## src/rtl/fp_norm_pkg.sv

```systemverilog
// Shared types and constants for the floating-point normalize/round pipeline.
//   fp_class_e    : classification of the incoming adder result
//   rnd_mode_e    : IEEE-754 rounding direction
//   FLAG_*        : bit positions inside the 4-bit flags vector
//   canonical_nan : canonical quiet NaN encoding for a given format
package fp_norm_pkg;

  typedef enum logic [2:0] {
    CLS_NORM    = 3'd0,
    CLS_ZERO    = 3'd1,
    CLS_INF     = 3'd2,
    CLS_QNAN    = 3'd3,
    CLS_INVALID = 3'd4
  } fp_class_e;

  typedef enum logic [1:0] {
    RND_RNE = 2'd0,
    RND_RTZ = 2'd1,
    RND_RUP = 2'd2,
    RND_RDN = 2'd3
  } rnd_mode_e;

  localparam int FLAG_INEXACT   = 0;
  localparam int FLAG_UNDERFLOW = 1;
  localparam int FLAG_OVERFLOW  = 2;
  localparam int FLAG_INVALID   = 3;

  // Sign 0, exponent all ones, mantissa MSB set; returned right-aligned in
  // 64 bits so callers slice off the width they need.
  function automatic logic [63:0] canonical_nan(input int exp_w, input int man_w);
    logic [63:0] exp_ones;
    exp_ones = (64'd1 << exp_w) - 64'd1;
    return (exp_ones << man_w) | (64'd1 << (man_w - 1));
  endfunction

endpackage

```

## src/rtl/fp_lzc.sv

```systemverilog
// Leading-zero counter.
//   data_i  : WIDTH-bit input vector
//   count_o : number of zeros above the most significant set bit;
//             WIDTH when data_i is all zero
module fp_lzc #(
  parameter int WIDTH = 24
) (
  input  logic [WIDTH-1:0]           data_i,
  output logic [$clog2(WIDTH+1)-1:0] count_o
);

  localparam int CNT_W = $clog2(WIDTH + 1);

  // Scan upward so the highest set bit is the last one to write the count.
  always_comb begin
    count_o = CNT_W'(WIDTH);
    for (int i = 0; i < WIDTH; i++) begin
      if (data_i[i]) count_o = CNT_W'(WIDTH - 1 - i);
    end
  end

endmodule

```

## src/rtl/fp_normalize_pipe.sv

```systemverilog
// Two-stage normalize / round / pack pipeline for a floating-point adder.
//   Stage 1: carry right-shift or LZC-driven left shift, special-class handling.
//   Stage 2: rounding, exponent adjust, overflow/underflow, packing.
// Ports:
//   clk, rst_n                 : clock, asynchronous active-low reset
//   in_valid/in_ready          : input handshake
//   in_sign/in_exp/in_man      : pre-normalized result ({carry, hidden, frac})
//   in_grs                     : {guard, round, sticky}
//   in_class, rnd_mode         : operand class and rounding mode of the beat
//   out_valid/out_ready        : output handshake
//   out_result, out_flags      : packed result, {invalid, overflow, underflow, inexact}
module fp_normalize_pipe
  import fp_norm_pkg::*;
#(
  parameter int EXP_W = 8,
  parameter int MAN_W = 23
) (
  input  logic                   clk,
  input  logic                   rst_n,
  input  logic                   in_valid,
  output logic                   in_ready,
  input  logic                   in_sign,
  input  logic [EXP_W-1:0]       in_exp,
  input  logic [MAN_W+1:0]       in_man,
  input  logic [2:0]             in_grs,
  input  fp_class_e              in_class,
  input  rnd_mode_e              rnd_mode,
  output logic                   out_valid,
  input  logic                   out_ready,
  output logic [EXP_W+MAN_W:0]   out_result,
  output logic [3:0]             out_flags
);

  localparam int SIG_W = MAN_W + 1;
  localparam int RES_W = 1 + EXP_W + MAN_W;
  localparam int LZC_W = $clog2(SIG_W + 1);
  localparam logic [63:0]      QNAN_FULL = canonical_nan(EXP_W, MAN_W);
  localparam logic [RES_W-1:0] QNAN      = QNAN_FULL[RES_W-1:0];
  localparam logic [EXP_W:0]   EXP_MAX   = {1'b0, {EXP_W{1'b1}}};

  // Exponent carries one extra bit so a carry into all-ones is visible.
  typedef struct packed {
    logic             sign;
    logic [EXP_W:0]   exp;
    logic [SIG_W-1:0] sig;
    logic             g;
    logic             r;
    logic             s;
    fp_class_e        cls;
    rnd_mode_e        rnd;
  } s1_t;

  s1_t              s1_d, s1_q;
  logic             s1_valid_q, s2_valid_q;
  logic             s2_load, s1_advance;
  logic [LZC_W-1:0] lzc;
  logic [EXP_W:0]   shift_cap, shift_amt;
  logic [SIG_W+1:0] shifted;
  logic             inc, inexact, ovf;
  logic [SIG_W:0]   sum;
  logic [EXP_W:0]   exp_rnd;
  logic [RES_W-1:0] res_d, res_q;
  logic [3:0]       flags_d, flags_q;

  // Handshake: each stage loads when empty or when its consumer takes it.
  assign s2_load    = !s2_valid_q || out_ready;
  assign s1_advance = s1_valid_q && s2_load;
  assign in_ready   = !s1_valid_q || s1_advance;

  fp_lzc #(.WIDTH(SIG_W)) u_lzc (
    .data_i  (in_man[MAN_W:0]),
    .count_o (lzc)
  );

  // Stage 1: normalize
  always_comb begin
    // Left shift may not drive the exponent below 1; beyond that the value
    // stays subnormal and the hidden bit remains clear.
    shift_cap = (in_exp == '0) ? '0 : {1'b0, in_exp} - (EXP_W+1)'(1);
    shift_amt = ((EXP_W+1)'(lzc) > shift_cap) ? shift_cap : (EXP_W+1)'(lzc);
    shifted   = {in_man[MAN_W:0], in_grs[2], in_grs[1]} << shift_amt;

    s1_d      = '0;
    s1_d.sign = in_sign;
    s1_d.cls  = in_class;
    s1_d.rnd  = rnd_mode;
    if (in_class == CLS_NORM && in_man == '0) begin
      // Exact cancellation: signed zero, negative when rounding down.
      s1_d.cls  = CLS_ZERO;
      s1_d.sign = (rnd_mode == RND_RDN) ? 1'b1 : in_sign;
    end else if (in_man[MAN_W+1]) begin
      s1_d.exp = {1'b0, in_exp} + (EXP_W+1)'(1);
      s1_d.sig = in_man[MAN_W+1:1];
      s1_d.g   = in_man[0];
      s1_d.r   = in_grs[2];
      s1_d.s   = in_grs[1] | in_grs[0];
    end else begin
      s1_d.sig = shifted[SIG_W+1:2];
      s1_d.g   = shifted[1];
      s1_d.r   = shifted[0];
      s1_d.s   = in_grs[0];
      s1_d.exp = shifted[SIG_W+1] ? ({1'b0, in_exp} - shift_amt) : '0;
    end
  end

  // Stage 2: round and pack
  always_comb begin
    inexact = s1_q.g | s1_q.r | s1_q.s;
    inc     = 1'b0;
    case (s1_q.rnd)
      RND_RNE: inc = s1_q.g & (s1_q.r | s1_q.s | s1_q.sig[0]);
      RND_RTZ: inc = 1'b0;
      RND_RUP: inc = inexact & ~s1_q.sign;
      RND_RDN: inc = inexact & s1_q.sign;
      default: inc = 1'b0;
    endcase

    // A carry out of the significand leaves the fraction bits all zero.
    sum     = {1'b0, s1_q.sig} + (SIG_W+1)'(inc);
    exp_rnd = s1_q.exp;
    if (sum[SIG_W]) begin
      exp_rnd = s1_q.exp + (EXP_W+1)'(1);
    end else if (s1_q.exp == '0 && sum[SIG_W-1]) begin
      // Subnormal rounded up into the smallest normal.
      exp_rnd = (EXP_W+1)'(1);
    end
    ovf = (exp_rnd >= EXP_MAX);

    res_d   = {s1_q.sign, exp_rnd[EXP_W-1:0], sum[MAN_W-1:0]};
    flags_d = '0;
    flags_d[FLAG_INEXACT]   = inexact;
    flags_d[FLAG_UNDERFLOW] = inexact && (exp_rnd == '0);

    if (ovf) begin
      flags_d[FLAG_OVERFLOW] = 1'b1;
      flags_d[FLAG_INEXACT]  = 1'b1;
      // Modes rounding toward zero for this sign saturate to max finite.
      if (s1_q.rnd == RND_RTZ || (s1_q.rnd == RND_RUP && s1_q.sign) ||
          (s1_q.rnd == RND_RDN && !s1_q.sign))
        res_d = {s1_q.sign, {{(EXP_W-1){1'b1}}, 1'b0}, {MAN_W{1'b1}}};
      else
        res_d = {s1_q.sign, {EXP_W{1'b1}}, {MAN_W{1'b0}}};
    end

    case (s1_q.cls)
      CLS_ZERO: begin
        res_d   = {s1_q.sign, {(RES_W-1){1'b0}}};
        flags_d = '0;
      end
      CLS_INF: begin
        res_d   = {s1_q.sign, {EXP_W{1'b1}}, {MAN_W{1'b0}}};
        flags_d = '0;
      end
      CLS_QNAN: begin
        res_d   = QNAN;
        flags_d = '0;
      end
      CLS_INVALID: begin
        res_d   = QNAN;
        flags_d = '0;
        flags_d[FLAG_INVALID] = 1'b1;
      end
      default: ;
    endcase
  end

  always_ff @(posedge clk or negedge rst_n) begin
    if (!rst_n) begin
      s1_valid_q <= 1'b0;
      s1_q       <= '0;
      s2_valid_q <= 1'b0;
      res_q      <= '0;
      flags_q    <= '0;
    end else begin
      if (in_ready) begin
        s1_valid_q <= in_valid;
        if (in_valid) s1_q <= s1_d;
      end
      if (s2_load) begin
        s2_valid_q <= s1_valid_q;
        if (s1_valid_q) begin
          res_q   <= res_d;
          flags_q <= flags_d;
        end
      end
    end
  end

  assign out_valid  = s2_valid_q;
  assign out_result = res_q;
  assign out_flags  = flags_q;

endmodule

```

## config.mk

```make
export PLATFORM = asap7
export DESIGN_NAME = fp_normalize_pipe
export DESIGN_NICKNAME = d
export VERILOG_FILES = /design/src/rtl/fp_norm_pkg.sv /design/src/rtl/fp_lzc.sv /design/src/rtl/fp_normalize_pipe.sv
export SDC_FILE = /design/constraint.sdc
export NUM_CORES = 1
export LEC_CHECK = 0
export BUFFER_PORTS_ARGS = -buffer_cell BUFx2_ASAP7_75t_R
export CORE_MARGIN = 3
export CORE_UTILIZATION = 45
export CORNER = TC
export DETAILED_ROUTE_END_ITERATION = 10
export GPL_TIMING_DRIVEN = 0
export MAX_ROUTING_LAYER = M5
export PLACE_DENSITY = 0.65
export SLEW_MARGIN = 20
export SYNTH_ARGS = -nofsm -noshare
export SYNTH_HDL_FRONTEND = slang
export SYNTH_SLANG_ARGS = --single-unit
```

## constraint.sdc

```tcl
# times in ps, capacitances in fF
create_clock -name clk -period 710 [get_ports clk]
set_input_delay 71 -clock clk [delete_from_list [all_inputs] [get_ports clk]]
set_output_delay 71 -clock clk [all_outputs]
set_load 2 [all_outputs]
```

Word-level counts from Yosys, hierarchy flattened
Cells that the tools add are included.

cells by class
  multiply operators = 0
  reduce and logical (&&, ||, !) cells = 23
  eq/ne operators = 8
  order comparisons = 2
  mux-type cells = 41
  divide/modulo/power cells = 0
  shift operators = 1
  add/subtract/negate cells = 5
  bitwise gates (word level) = 9

operators with widths
  cell                                                                   count
  32-bit case mux with 3 select lines                                    1
  5-bit 2-to-1 mux                                                       16
  36-bit 2-to-1 mux                                                      2
  9-bit 2-to-1 mux                                                       5
  4-bit 2-to-1 mux                                                       8
  31-bit 2-to-1 mux                                                      1
  26-bit by 9-bit << shifter with 26-bit output                          1
  24-bit by 1-bit adder with 25-bit output                               1
  25-bit logical NOT                                                     1
  24-bit 2-to-1 mux                                                      1
  9-bit logical NOT                                                      2
  8-bit by 1-bit adder with 9-bit output, second input constant          1
  9-bit by 1-bit adder with 9-bit output, second input constant          1
  9-bit by 8-bit >= comparator with 1-bit output, second input constant  1
  5-bit by 9-bit > comparator with 1-bit output                          1
  8-bit by 1-bit subtractor with 9-bit output, second input constant     1
  8-bit by 9-bit subtractor with 9-bit output                            1
  8-bit logical NOT                                                      1
  4-bit case mux with 2 select lines                                     1
  2-bit equality test, second input constant                             3
  3-bit by 2-bit equality test with 1-bit output, second input constant  2
  1-bit logical AND                                                      6
  1-bit OR                                                               5
  1-bit logical OR                                                       4
  other kinds (14)                                                       22

storage, ports and cells
  RAM bits = 0
  flip-flop bits (word level) = 80
  output and inout bits = 38
  logic and storage cells = 101
  latch bits = 0
  input bits = 46
  ROM bits = 0
  memories kept = 0

Depth between registers and ports, before layout
Gate-level depths: netlist of run 1.

  depth after elaboration = 30
  mapped depth = 16
  mapped depth without buffers = 14

Modules after synthesis
A second synthesis of run 1 with hierarchy kept.

second synthesis, totals
  cells, all modules = 901
  area total of the unflattened synthesis = 111.770 um2

by module, submodules not included
  module             cells each  times used  sequential area each (um2)  area an instance (um2)
  fp_normalize_pipe  848         1           30.326                      106.944
  fp_lzc             53          1           0.000                       4.826

Least setup slack after synthesis of run 1
Ideal clock, no wire load.

  kind = input -> register
  start = in in_man[16]
  end = reg s1_q[36] (netlist bit)
  stages = 16
  path slack = 79.8 ps
  buffers on the path = 3
  library setup time = 19.1 ps
  arrival = 611.1 ps
  data required time = 690.9 ps
  cell sequence = BUFx2 -> OR4x1 -> OR4x1 -> OR3x1 -> OA211x2 -> OA211x2 -> NOR2x1 -> AO211x2 -> NAND2x1 -> BUFx2 -> BUFx2 -> MAJx2 -> FAx1 -> XNOR2x2 -> XNOR2x2 -> AO31x2

on the way
  cells in the longest elaborated chain, start to end = 14
  elaborated cells on any way between the ends = 17
  classes of those cells = 1 x add/sub; 1 x order compare; 1 x shift; 12 x mux; 2 x reduce/logical

RTL lines
  item                                                                                                          RTL line                                           source
  from (decl)                                                                                                   fp_normalize_pipe.sv:24                            input logic [MAN_W+1:0] in_man,
  5-bit 2-to-1 mux (8 in series)                                                                                fp_lzc.sv:18                                       if (data_i[i]) count_o = CNT_W'(WIDTH - 1 - i);
  5-bit by 9-bit > comparator with 1-bit output                                                                 fp_normalize_pipe.sv:80                            shift_amt = ((EXP_W+1)'(lzc) > shift_cap) ? shift_cap : (EXP_W+1)'(lzc);
  9-bit 2-to-1 mux                                                                                              fp_normalize_pipe.sv:80
  8-bit by 9-bit subtractor with 9-bit output or 26-bit by 9-bit << shifter with 26-bit output (tied branches)  fp_normalize_pipe.sv:102, fp_normalize_pipe.sv:81
  9-bit 2-to-1 mux                                                                                              fp_normalize_pipe.sv:102                           s1_d.exp = shifted[SIG_W+1] ? ({1'b0, in_exp} - shift_amt) : '0;
  36-bit 2-to-1 mux                                                                                             fp_normalize_pipe.sv:91                            end else if (in_man[MAN_W+1]) begin
  36-bit 2-to-1 mux (*)                                                                                         fp_normalize_pipe.sv:87                            if (in_class == CLS_NORM && in_man == '0) begin
  to (signal assigned)                                                                                          fp_normalize_pipe.sv:170                           s1_q <= '0;
  to (signal assigned)                                                                                          fp_normalize_pipe.sv:177                           if (in_valid) s1_q <= s1_d;
  to (decl)                                                                                                     fp_normalize_pipe.sv:53                            s1_t s1_d, s1_q;

Every way passes the cells marked *; elsewhere a longest branch is shown, timed or not.
A chain may end at the register's enable or synchronous reset.

Worst setup path after layout of run 1
  start = reg s1_q[7] (netlist bit)
  end = reg res_q[20] (netlist: out_result[20])

on the way
  cells in the longest elaborated chain, start to end = 11
  elaborated cells on any way between the ends = 13
  classes of those cells = 1 x add/sub; 1 x order compare; 5 x mux; 5 x bitwise; 1 x reduce/logical

RTL lines
  item                                            RTL line                                            source
  1-bit OR (2 in series)                          fp_normalize_pipe.sv:108                            inexact = s1_q.g | s1_q.r | s1_q.s;
  1-bit AND (on tied branches)                    fp_normalize_pipe.sv:114, fp_normalize_pipe.sv:113
  1-bit case mux with 4 select lines (*)          fp_normalize_pipe.sv:110                            case (s1_q.rnd)
  24-bit by 1-bit adder with 25-bit output (*)    fp_normalize_pipe.sv:119                            sum = {1'b0, s1_q.sig} + (SIG_W+1)'(inc);
  1-bit logical AND                               fp_normalize_pipe.sv:123                            end else if (s1_q.exp == '0 && sum[SIG_W-1]) begin
  9-bit 2-to-1 mux                                fp_normalize_pipe.sv:123
  9-bit 2-to-1 mux                                fp_normalize_pipe.sv:121                            if (sum[SIG_W]) begin
  9-bit by 8-bit >= comparator with 1-bit output  fp_normalize_pipe.sv:127                            ovf = (exp_rnd >= EXP_MAX);
  31-bit 2-to-1 mux (*)                           fp_normalize_pipe.sv:134                            if (ovf) begin
  32-bit case mux with 3 select lines (*)         fp_normalize_pipe.sv:145                            case (s1_q.cls)
  to (signal assigned)                            fp_normalize_pipe.sv:182                            res_q <= res_d;
  to (decl)                                       fp_normalize_pipe.sv:62                             logic [RES_W-1:0] res_d, res_q;

Marked as above.

==> flow_summary.ini, run 1 <==
[global_routing]
grt_use_total_pct = 9.31
grt_pass1_vias = 7473
grt_max_degree = 33
overflow = 0
grt_pass1_wl_um = 4230

[placed_design]
placed_area_sq_um = 118
dp_cells = 1094
dpl.hpwl_um = 2360
io_buffer_count = 74
gp_congestion = 0.690
place_ws_ps = 20.5

[yosys]
syn_area_sq_um = 106
ys_ff_latch = 80
synthFlopType = DFFASRHQNx1
syn-instance-count = 829
synth-seq-area-share_pct = 28.7
async_flop_share_pct = 100
synth_warnings = 1
avgSynthCellArea_sq_um = 0.127
synth_cell_type_count = 45

[timing]
fin_crit_sh_pct = 95.1
period_needed_ps = 675
tns_ps = 0
hold_violations = 0
finalClockSkew_ps = 4.64
rsz0062_at_grt = false
tightest_slew_ps = 89.6
slew_headroom_pct = 72.0
finalWorstSetupSlack_ps = 34.7
report.final.slew_viol_count = 0
setup_viol = 0
hold_slack_ps = 9.04
max_freq_ghz = 1.48

[floorplanning]
ioPinCount = 84
dieArea_sq_um = 454
die_h_um = 21.3
rows = 55
core_area_sq_um = 227
start_util_pct = 46.5
die_width_um = 21.3

[clocking]
cts-htree-levels = 3
cts.repair.resized = 0
cts_root_buf = BUFx4
worstSkewPairLatency_ps = 64
cts.sinks = 80
cts_buffers = 9
postCtsSetupBuffers = 0
cts_buffer_depth = 2
path_clk_slew_ps = 25
cts_tree = built
hold_buffers = 0

[routing]
first_iter_violations = 331
drt_pass1_iterations = 4
avgViaCountPerCell = 7.70
vias = 8547
ant_nets = 0
drc = 0
drt-total-wl_um = 2780
routedWlPerCell_um = 2.51

[finish]
finish.utilization_pct = 52.9
nets = 1043
stdcell_area_sq_um = 120
syn2layout_area_growth_pct = 13.7
fillCellCount = 1324
n_antenna_cell = 0
regArea_sq_um = 30.3
multiInputGateArea_sq_um = 66.6
drive_gt1_share_pct = 37.4
fin_cells = 1110

[pwr]
power.density_nw_per_um2 = 3740
p_total_mw = 0.449
ir_drop_mv = 1.68
leakagePower_nw = 84.4

[critical_path]
critPathKind = reg -> reg
arrival_ps = 722
end_kind = register
crit_path_start_kind = register
critPathMaxFanout = 10
worstPathRequired_ps = 757

[min_path]
holdCritPathClass = in -> async

[flow_run]
cap_violations = 0

[outcome]
outcome = completed
==> logic make-up after synthesis <==
| family | count (synthesis) | synth area share (%) |
|---|---|---|
| adder cells (fa/ha/maj) | 6 | 0.884 |
| XOR/XNOR | 34 | 5.18 |
| buffers and inverters | 153 | 8.09 |
| other | 1 | 0.0414 |
| flip-flops | 80 | 28.7 |
| AND/OR/NAND/NOR | 259 | 22.5 |
| AO/OA/AOI/OAI | 296 | 34.6 |
==> metal layers <==
layer	part of all wire, %	vias to the layer above	global-route usage [%]	routed length (um)
M6	0	0	-	0
M4	10	51	1.93	290
M5	3.2	0	1.94	90
M7	0	-	-	0
M3	49	472	14.5	1360
M2	38	4728	16.3	1050
M1	-	3296	-	-
==> final cells by class <==
class | count | area share, %
Timing Repair Buffer | 76 | 5.04
Inverter | 94 | 3.43
Clock buffer | 13 | 1.20
Tap cell | 110 | 2.67
Sequential cell | 80 | 25.3
Buffer | 59 | 3.69
Multi-Input combinational cell | 595 | 55.5
Tie cell | 80 | 2.92
Clock inverter | 3 | 0.243
==> state kept, by name, summed over array words and instances, names as in the netlist <==
register    cells
s1_valid_q      1
out_valid       1
s1_q           42
out_flags       4
out_result     32
==> Yosys cell counts (5+ instances only) <==
cell type | count | area share (%)
OR3x1 | 56 | 4.6
NAND2x1 | 24 | 2.0
AO21x1 | 70 | 5.8
OR5x1 | 5 | 0.55
AO32x1 | 17 | 1.9
NOR2x1 | 29 | 2.4
XOR2x2 | 5 | 0.76
OR2x2 | 34 | 2.8
INVx1 | 94 | 3.9
AO221x1 | 44 | 6.1
AND3x1 | 48 | 4.0
AOI21x1 | 11 | 1.2
DFFASRHQNx1 | 80 | 29
OA21x2 | 51 | 4.9
AO222x2 | 10 | 1.7
OA211x2 | 35 | 3.9
XNOR2x2 | 28 | 4.3
OAI21x1 | 21 | 2.3
AO211x2 | 12 | 2.7
AND2x2 | 31 | 2.6
BUFx2 | 56 | 3.9
OR4x1 | 19 | 1.8
==> critical path: stages (launching register included) <==
cell	delay, ps
DFFASRHQNx1	74
NAND3x1	37
NAND3x1	25
AO211x2	31
OR5x1	61
OR4x1	58
OR4x1	56
OR4x1	57
OR3x1	50
OR3x1	45
XNOR2x2	37
AND3x1	38
BUFx2	39
AO32x1	29
OR2x2	19
==> worst paths after layout <==
| path | from | to | slack, ps | cells after the start |
|---|---|---|---|---|
| worst max-delay path | s1_q[7]$_DFFE_PN0P_ | out_result[20]$_DFFE_PN0P_ | 35 | 14 |
| worst min-delay path | rst_n | out_result[26]$_DFFE_PN0P_ | 9 | 1 |
| worst max register to register | s1_q[7]$_DFFE_PN0P_ | out_result[20]$_DFFE_PN0P_ | 35 | 14 |
| worst min register to register | out_result[31]$_DFFE_PN0P_ | out_result[31]$_DFFE_PN0P_ | 56 | 1 |
| max in group asynchronous | rst_n | s1_q[9]$_DFFE_PN0P_ | 593 | 3 |
| min in group clk | out_ready | out_valid$_DFFE_PN0P_ | 17 | 2 |
==> power breakdown <==
group,internal (mW),total [mW],leakage (nW),switching (mW)
combinational,0.101,0.202,68.9,0.101
sequential,0.142,0.162,13.4,0.0201
clock,0.0384,0.0844,2.11,0.0460
==> cells in the final DEF, fill, tap and decap left out, drive strengths merged, types with 11 or more instances in the layout <==
cell type and instances:
OA211 35, NOR2 29, DFFASRHQN 80, OR3 56
NAND2 24, OR4 19, TIEHI 80, AO21 70
AO221 44, OAI21 21, AOI21 11, AO211 12
XNOR2 29, OA21 51, AND3 48, AND2 32
AO32 17, BUF 148, INV 97, OR2 34
(Power assumes the default switching activity.)
==> inputs of run 2 (changes only) <==
Settings changed: ABC_AREA set to 1.
==> flow_summary.ini, run 2 <==
[floorplanning]
core_area_sq_um = 234
rows = 56
die_width_um = 21.5
ioPinCount = 84
dieArea_sq_um = 464
start_util_pct = 46.4
die_h_um = 21.5

[timing]
tightest_slew_ps = 94.5
period_needed_ps = 640
setup_viol = 0
hold_violations = 0
rsz0062_at_grt = false
finalClockSkew_ps = 5.16
max_freq_ghz = 1.56
tns_ps = 0
report.final.slew_viol_count = 0
fin_crit_sh_pct = 90.2
slew_headroom_pct = 70.5

[routing]
first_iter_violations = 130
wl_m3_um = 1250
vias = 8295
avgViaCountPerCell = 6.77
drc = 0
drt-total-wl_um = 2630
routedWlPerCell_um = 2.15
wl_m4_um = 236
ant_nets = 0
drt_pass1_iterations = 4
m2_length_um = 1010

[yosys]
synthAdderAreaFrac_pct = 0.496
synth_compound_area_share_pct = 33.9
synthSimpleGateAreaFrac_pct = 25.5
synth_comb_area_leader = compound AO/OA/AOI/OAI gates
avgSynthCellArea_sq_um = 0.115
synthTopCellsByArea = DFFASRHQNx1, OAI21x1, NAND2x1
synth_top_cell_by_area = DFFASRHQNx1
yosysTopAreaCellShare_pct = 27.9
yosys.cell_count.top_type = INVx1
synth_warnings = 1
ys_ff_latch = 80
synth_cell_type_count = 39
syn_area_sq_um = 109
synthFlopType = DFFASRHQNx1
synth-seq-area-share_pct = 27.9
syn-instance-count = 942
async_flop_share_pct = 100
synthTopCellsByCount = INVx1, NAND2x1, AO21x1, OAI21x1, DFFASRHQNx1
yosys.area_share.xor_xnor_pct = 2.65

[critical_path]
end_kind = register
arrival_ps = 685
slowest_delay_ps = 83
crit_path_start_kind = register
worstPathRequired_ps = 754
critPathMaxFanout = 10
critPathKind = reg -> reg
crit_chain = AO21x1 > OR3x1 > NAND2x1 > AND3x1 > NAND2x1 > NOR2x1 > AND3x2 > NAND2x1 > NOR2x2 > AND3x4 > NAND2x1 > NOR2x1 > NAND2x1 > OR4x1 > NOR2x1 > XOR2x2 > AOI21x1 > OAI21x1 > BUFx6f > OAI21x1
slowest_stage = DFFASRHQNx1
crit_top_cell = NAND2x1

[clocking]
cts_root_buf = BUFx4
hold_buffers = 0
path_clk_slew_ps = 25
cts_buffers = 9
cts_tree = built
cts-htree-levels = 3
postCtsSetupBuffers = 0
cts_buffer_depth = 2
worstSkewPairLatency_ps = 64
cts.sinks = 80
cts.repair.resized = 0

[global_routing]
grt_use_total_pct = 8.91
grt_pass1_vias = 7620
overflow = 0
grt_max_degree = 33
grt_pass1_wl_um = 4090

[finish]
regArea_sq_um = 30.3
drive_gt1_share_pct = 21.7
nets = 1157
layout_commonest_cell = INVx1
largest_reg_flops = 42
top_register = s1_q
n_antenna_cell = 0
mostFrequentLayoutCells = INVx1, NAND2x1, BUFx2, AO21x1, OAI21x1
syn2layout_area_growth_pct = 13.3
multiInputGateArea_sq_um = 68.0
fillCellCount = 1426
finish.utilization_pct = 52.6

[flow_run]
cap_violations = 0

[placed_design]
gp_congestion = 0.676
io_buffer_count = 75
dpl.hpwl_um = 2280

[pwr]
power.density_nw_per_um2 = 3780
leakagePower_nw = 85.4
ir_drop_mv = 1.66

[min_path]
holdCritPathClass = in -> async

[outcome]
outcome = completed
==> run 2: changes by cell type in the layout (fill, tap and decap cells not counted), sizes merged, moves of 39 or more <==
cell,change
OAI21,+75
AOI21,+59
INV,+60
NOR2,+46
AO221,-39
NAND2,+89
OR3,-41
==> run 2: final timing paths <==
path / from / to / slack (ps) / depth (start not counted)
hold reg to reg: out_flags[2]$_DFFE_PN0P_ / out_flags[2]$_DFFE_PN0P_ / 57 / 1
min in group clk: in_class[0] / s1_q[2]$_DFFE_PN0P_ / 30 / 2
hold / removal: rst_n / out_result[26]$_DFFE_PN0P_ / 7 / 1
max in group asynchronous: rst_n / s1_q[16]$_DFFE_PN0P_ / 601 / 3
setup reg to reg: s1_q[41]$_DFFE_PN0P_ / out_result[5]$_DFFE_PN0P_ / 70 / 20
setup / recovery: s1_q[41]$_DFFE_PN0P_ / out_result[5]$_DFFE_PN0P_ / 70 / 20
==> run 2: power breakdown <==
group	total (mW)	leakage, nW	switching, mW	internal (mW)
Clock	0.0813	1.94	0.0440	0.0373
Sequential	0.161	13.3	0.0162	0.145
Combinational	0.223	70.1	0.131	0.0927
Total	0.466	85.4	0.191	0.275
==> run 2: cells by family after synthesis <==
logic type               Yosys count
other                              1
flip-flops                        80
AND/OR/NAND/NOR                  301
buffers and inverters            199
adder cells (fa/ha/maj)            3
XOR/XNOR                          18
AO/OA/AOI/OAI                    340
==> run 2: routing by layer <==
metal	global-route usage, %	part of all wire (%)
M7	-	0
M6	-	0
M5	2.45	5.0
M4	1.67	9.0
M3	13.5	47
M2	15.6	38
==> run 2: area by class of cell <==
class	instances	share of cell area, %
Clock buffer	13	1.17
Timing Repair Buffer	77	4.97
Multi-Input combinational cell	662	55.2
Clock inverter	2	0.130
Inverter	155	5.57
Buffer	44	2.84
Tie cell	80	2.84
Sequential cell	80	24.6
Tap cell	112	2.65
==> run 2: critical path: cells and delay by family, from the launching register on <==
kind,cells,cell delay [ps]
xor+xnor,1,33
flops,1,83
buf+inv,1,36
simple gates,14,358
compound gates,4,104
==> run 2: through the flow <==
stage / total power [mW] / std cells / instance area (sq um) / setup slack (ps) / hold WS [ps]
6_report: 0.466 / 1225 / 123 / 69.7 / 6.75
5_1_grt: 0.488 / 1225 / 123 / 36.5 / 3.23
4_1_cts: 0.470 / 1225 / 123 / 66.6 / 5.61
3_5_place_dp: 0.391 / 1210 / 122 / 23.7 / 58.2
3_3_place_gp: 0.388 / 1208 / 121 / 28.4 / 57.2
2_1_floorplan: 0.339 / 1021 / 112 / 104 / 49.8
==> inputs of run 3 (changes only) <==
Settings changed: CELL_PAD_IN_SITES_DETAIL_PLACEMENT set to 0, CELL_PAD_IN_SITES_GLOBAL_PLACEMENT set to 1, PLACE_DENSITY 0.65 to 0.8.
==> flow_summary.ini, run 3 (same netlist as run 2, synthesis figures left out) <==
[clocking]
cts_buffer_depth = 2
cts-htree-levels = 3
worstSkewPairLatency_ps = 64
cts_tree = built
path_clk_slew_ps = 25
hold_buffers = 0
cts_buffers = 9
postCtsSetupBuffers = 0
cts.sinks = 80
cts.repair.resized = 0
cts_root_buf = BUFx4

[critical_path]
slowest_stage = DFFASRHQNx1
worstPathRequired_ps = 756
crit_top_cell = NAND2x1
end_kind = register
crit_chain = AO21x1 > OR3x1 > NAND2x1 > AND3x1 > NAND2x1 > NOR2x1 > AND3x2 > NAND2x1 > NOR2x2 > AND3x4 > NAND2x1 > NOR2x1 > NAND2x1 > OR4x1 > NOR2x1 > XOR2x2 > AOI21x1 > OAI21x1 > BUFx6f > OAI21x1
critPathKind = reg -> reg
crit_path_start_kind = register
slowest_delay_ps = 82
arrival_ps = 691
critPathMaxFanout = 10

[routing]
routedWlPerCell_um = 2.22
avgViaCountPerCell = 6.79
first_iter_violations = 180
vias = 8323
drt_pass1_iterations = 4
ant_nets = 0
drc = 0
drt-total-wl_um = 2720

[timing]
tns_ps = 0
finalClockSkew_ps = 3.79
rsz0062_at_grt = false
tightest_slew_ps = 104
slew_headroom_pct = 67.6
period_needed_ps = 646
fin_crit_sh_pct = 91.0
report.final.slew_viol_count = 0
max_freq_ghz = 1.55
hold_violations = 0
setup_viol = 0

[floorplanning]
ioPinCount = 84
rows = 56
core_area_sq_um = 234
dieArea_sq_um = 464
start_util_pct = 46.4
die_width_um = 21.5
die_h_um = 21.5

[finish]
nets = 1157
mostFrequentLayoutCells = INVx1, BUFx2, NAND2x1, AO21x1, OAI21x1
syn2layout_area_growth_pct = 13.3
largest_reg_flops = 42
top_register = s1_q
drive_gt1_share_pct = 21.7
layout_commonest_cell = INVx1
fillCellCount = 1452
n_antenna_cell = 0

[global_routing]
overflow = 0
grt_max_degree = 38
grt_pass1_vias = 7540
grt_pass1_wl_um = 4140
grt_use_total_pct = 9.12

[outcome]
outcome = completed

[pwr]
ir_drop_mv = 1.69
leakagePower_nw = 85.3
power.density_nw_per_um2 = 3780
p_total_mw = 0.465

[placed_design]
io_buffer_count = 75
dpl.hpwl_um = 2350
gp_congestion = 0.697

[flow_run]
cap_violations = 0

[min_path]
holdCritPathClass = in -> async
## run 3: cell types whose count changed in the layout (fill, tap and decap cells not counted)
cell   previous run  this run
BUFx2           112       114
BUFx8             1         0
## run 3: final timing paths
check | startpoint | to | slack (ps) | depth (start not counted)
worst min register to register | out_flags[2]$_DFFE_PN0P_ | out_flags[2]$_DFFE_PN0P_ | 56 | 1
max in group asynchronous | rst_n | s1_q[29]$_DFFE_PN0P_ | 632 | 2
worst max register to register | s1_q[41]$_DFFE_PN0P_ | out_result[12]$_DFFE_PN0P_ | 64 | 20
worst min-delay path | rst_n | out_result[30]$_DFFE_PN0P_ | 4 | 1
min in group clk | in_class[0] | s1_q[2]$_DFFE_PN0P_ | 31 | 2
worst max-delay path | s1_q[41]$_DFFE_PN0P_ | out_result[12]$_DFFE_PN0P_ | 64 | 20
## run 3: through the flow
step | hold WS, ps | worst slack (ps) | util, % | instance area [sq um] | std cells
final | 4.00 | 64.2 | 52.6 | 123 | 1226
after global routing | 2.10 | 40.9 | 52.6 | 123 | 1226
after detailed placement | 57.4 | 30.1 | 51.9 | 122 | 1210
after CTS | 3.46 | 65.8 | 52.6 | 123 | 1226
after floorplan | 49.8 | 104 | - | 112 | 1021
after global placement | 57.2 | 36.2 | 51.6 | 121 | 1208
## run 3: where the power goes
group	switching [mW]	total, mW	internal [mW]
clock	0.0444	0.0797	0.0354
sequential	0.0158	0.161	0.145
combinational	0.132	0.225	0.0927
## run 3: worst max-delay path, delay by kind of cell (launching register included)
family | cells | cell delay (ps)
DFF | 1 | 82
xor gates and xnor gates | 1 | 32
and+or+nand+nor | 14 | 358
AOI/OAI and AO/OA | 4 | 111
buffers and inverters | 1 | 37
## run 3: layer usage
metal  global-route usage [%]  vias to the layer above  routed length, um
M1                          -                     3359                  -
M2                       15.8                     4581               1080
M3                       14.6                      333               1350
M4                       1.80                       50                223
M5                       1.52                        0                 70
M6                          -                        0                  0
M7                          -                        -                  0
## run 3: cell type report
| cell class | count | area (sq um) | area share [%] |
|---|---|---|---|
| plain buffers | 44 | 3.50 | 2.84 |
| clock buffers | 14 | 1.41 | 1.15 |
| clock inverters | 2 | 0.160 | 0.130 |
| inverters | 155 | 6.87 | 5.58 |
| multi-input cells | 662 | 68.0 | 55.2 |
| flip-flops and latches | 80 | 30.3 | 24.6 |
| well taps | 112 | 3.27 | 2.65 |
| tie cells | 80 | 3.50 | 2.84 |
| repair buffers | 77 | 6.12 | 4.97 |
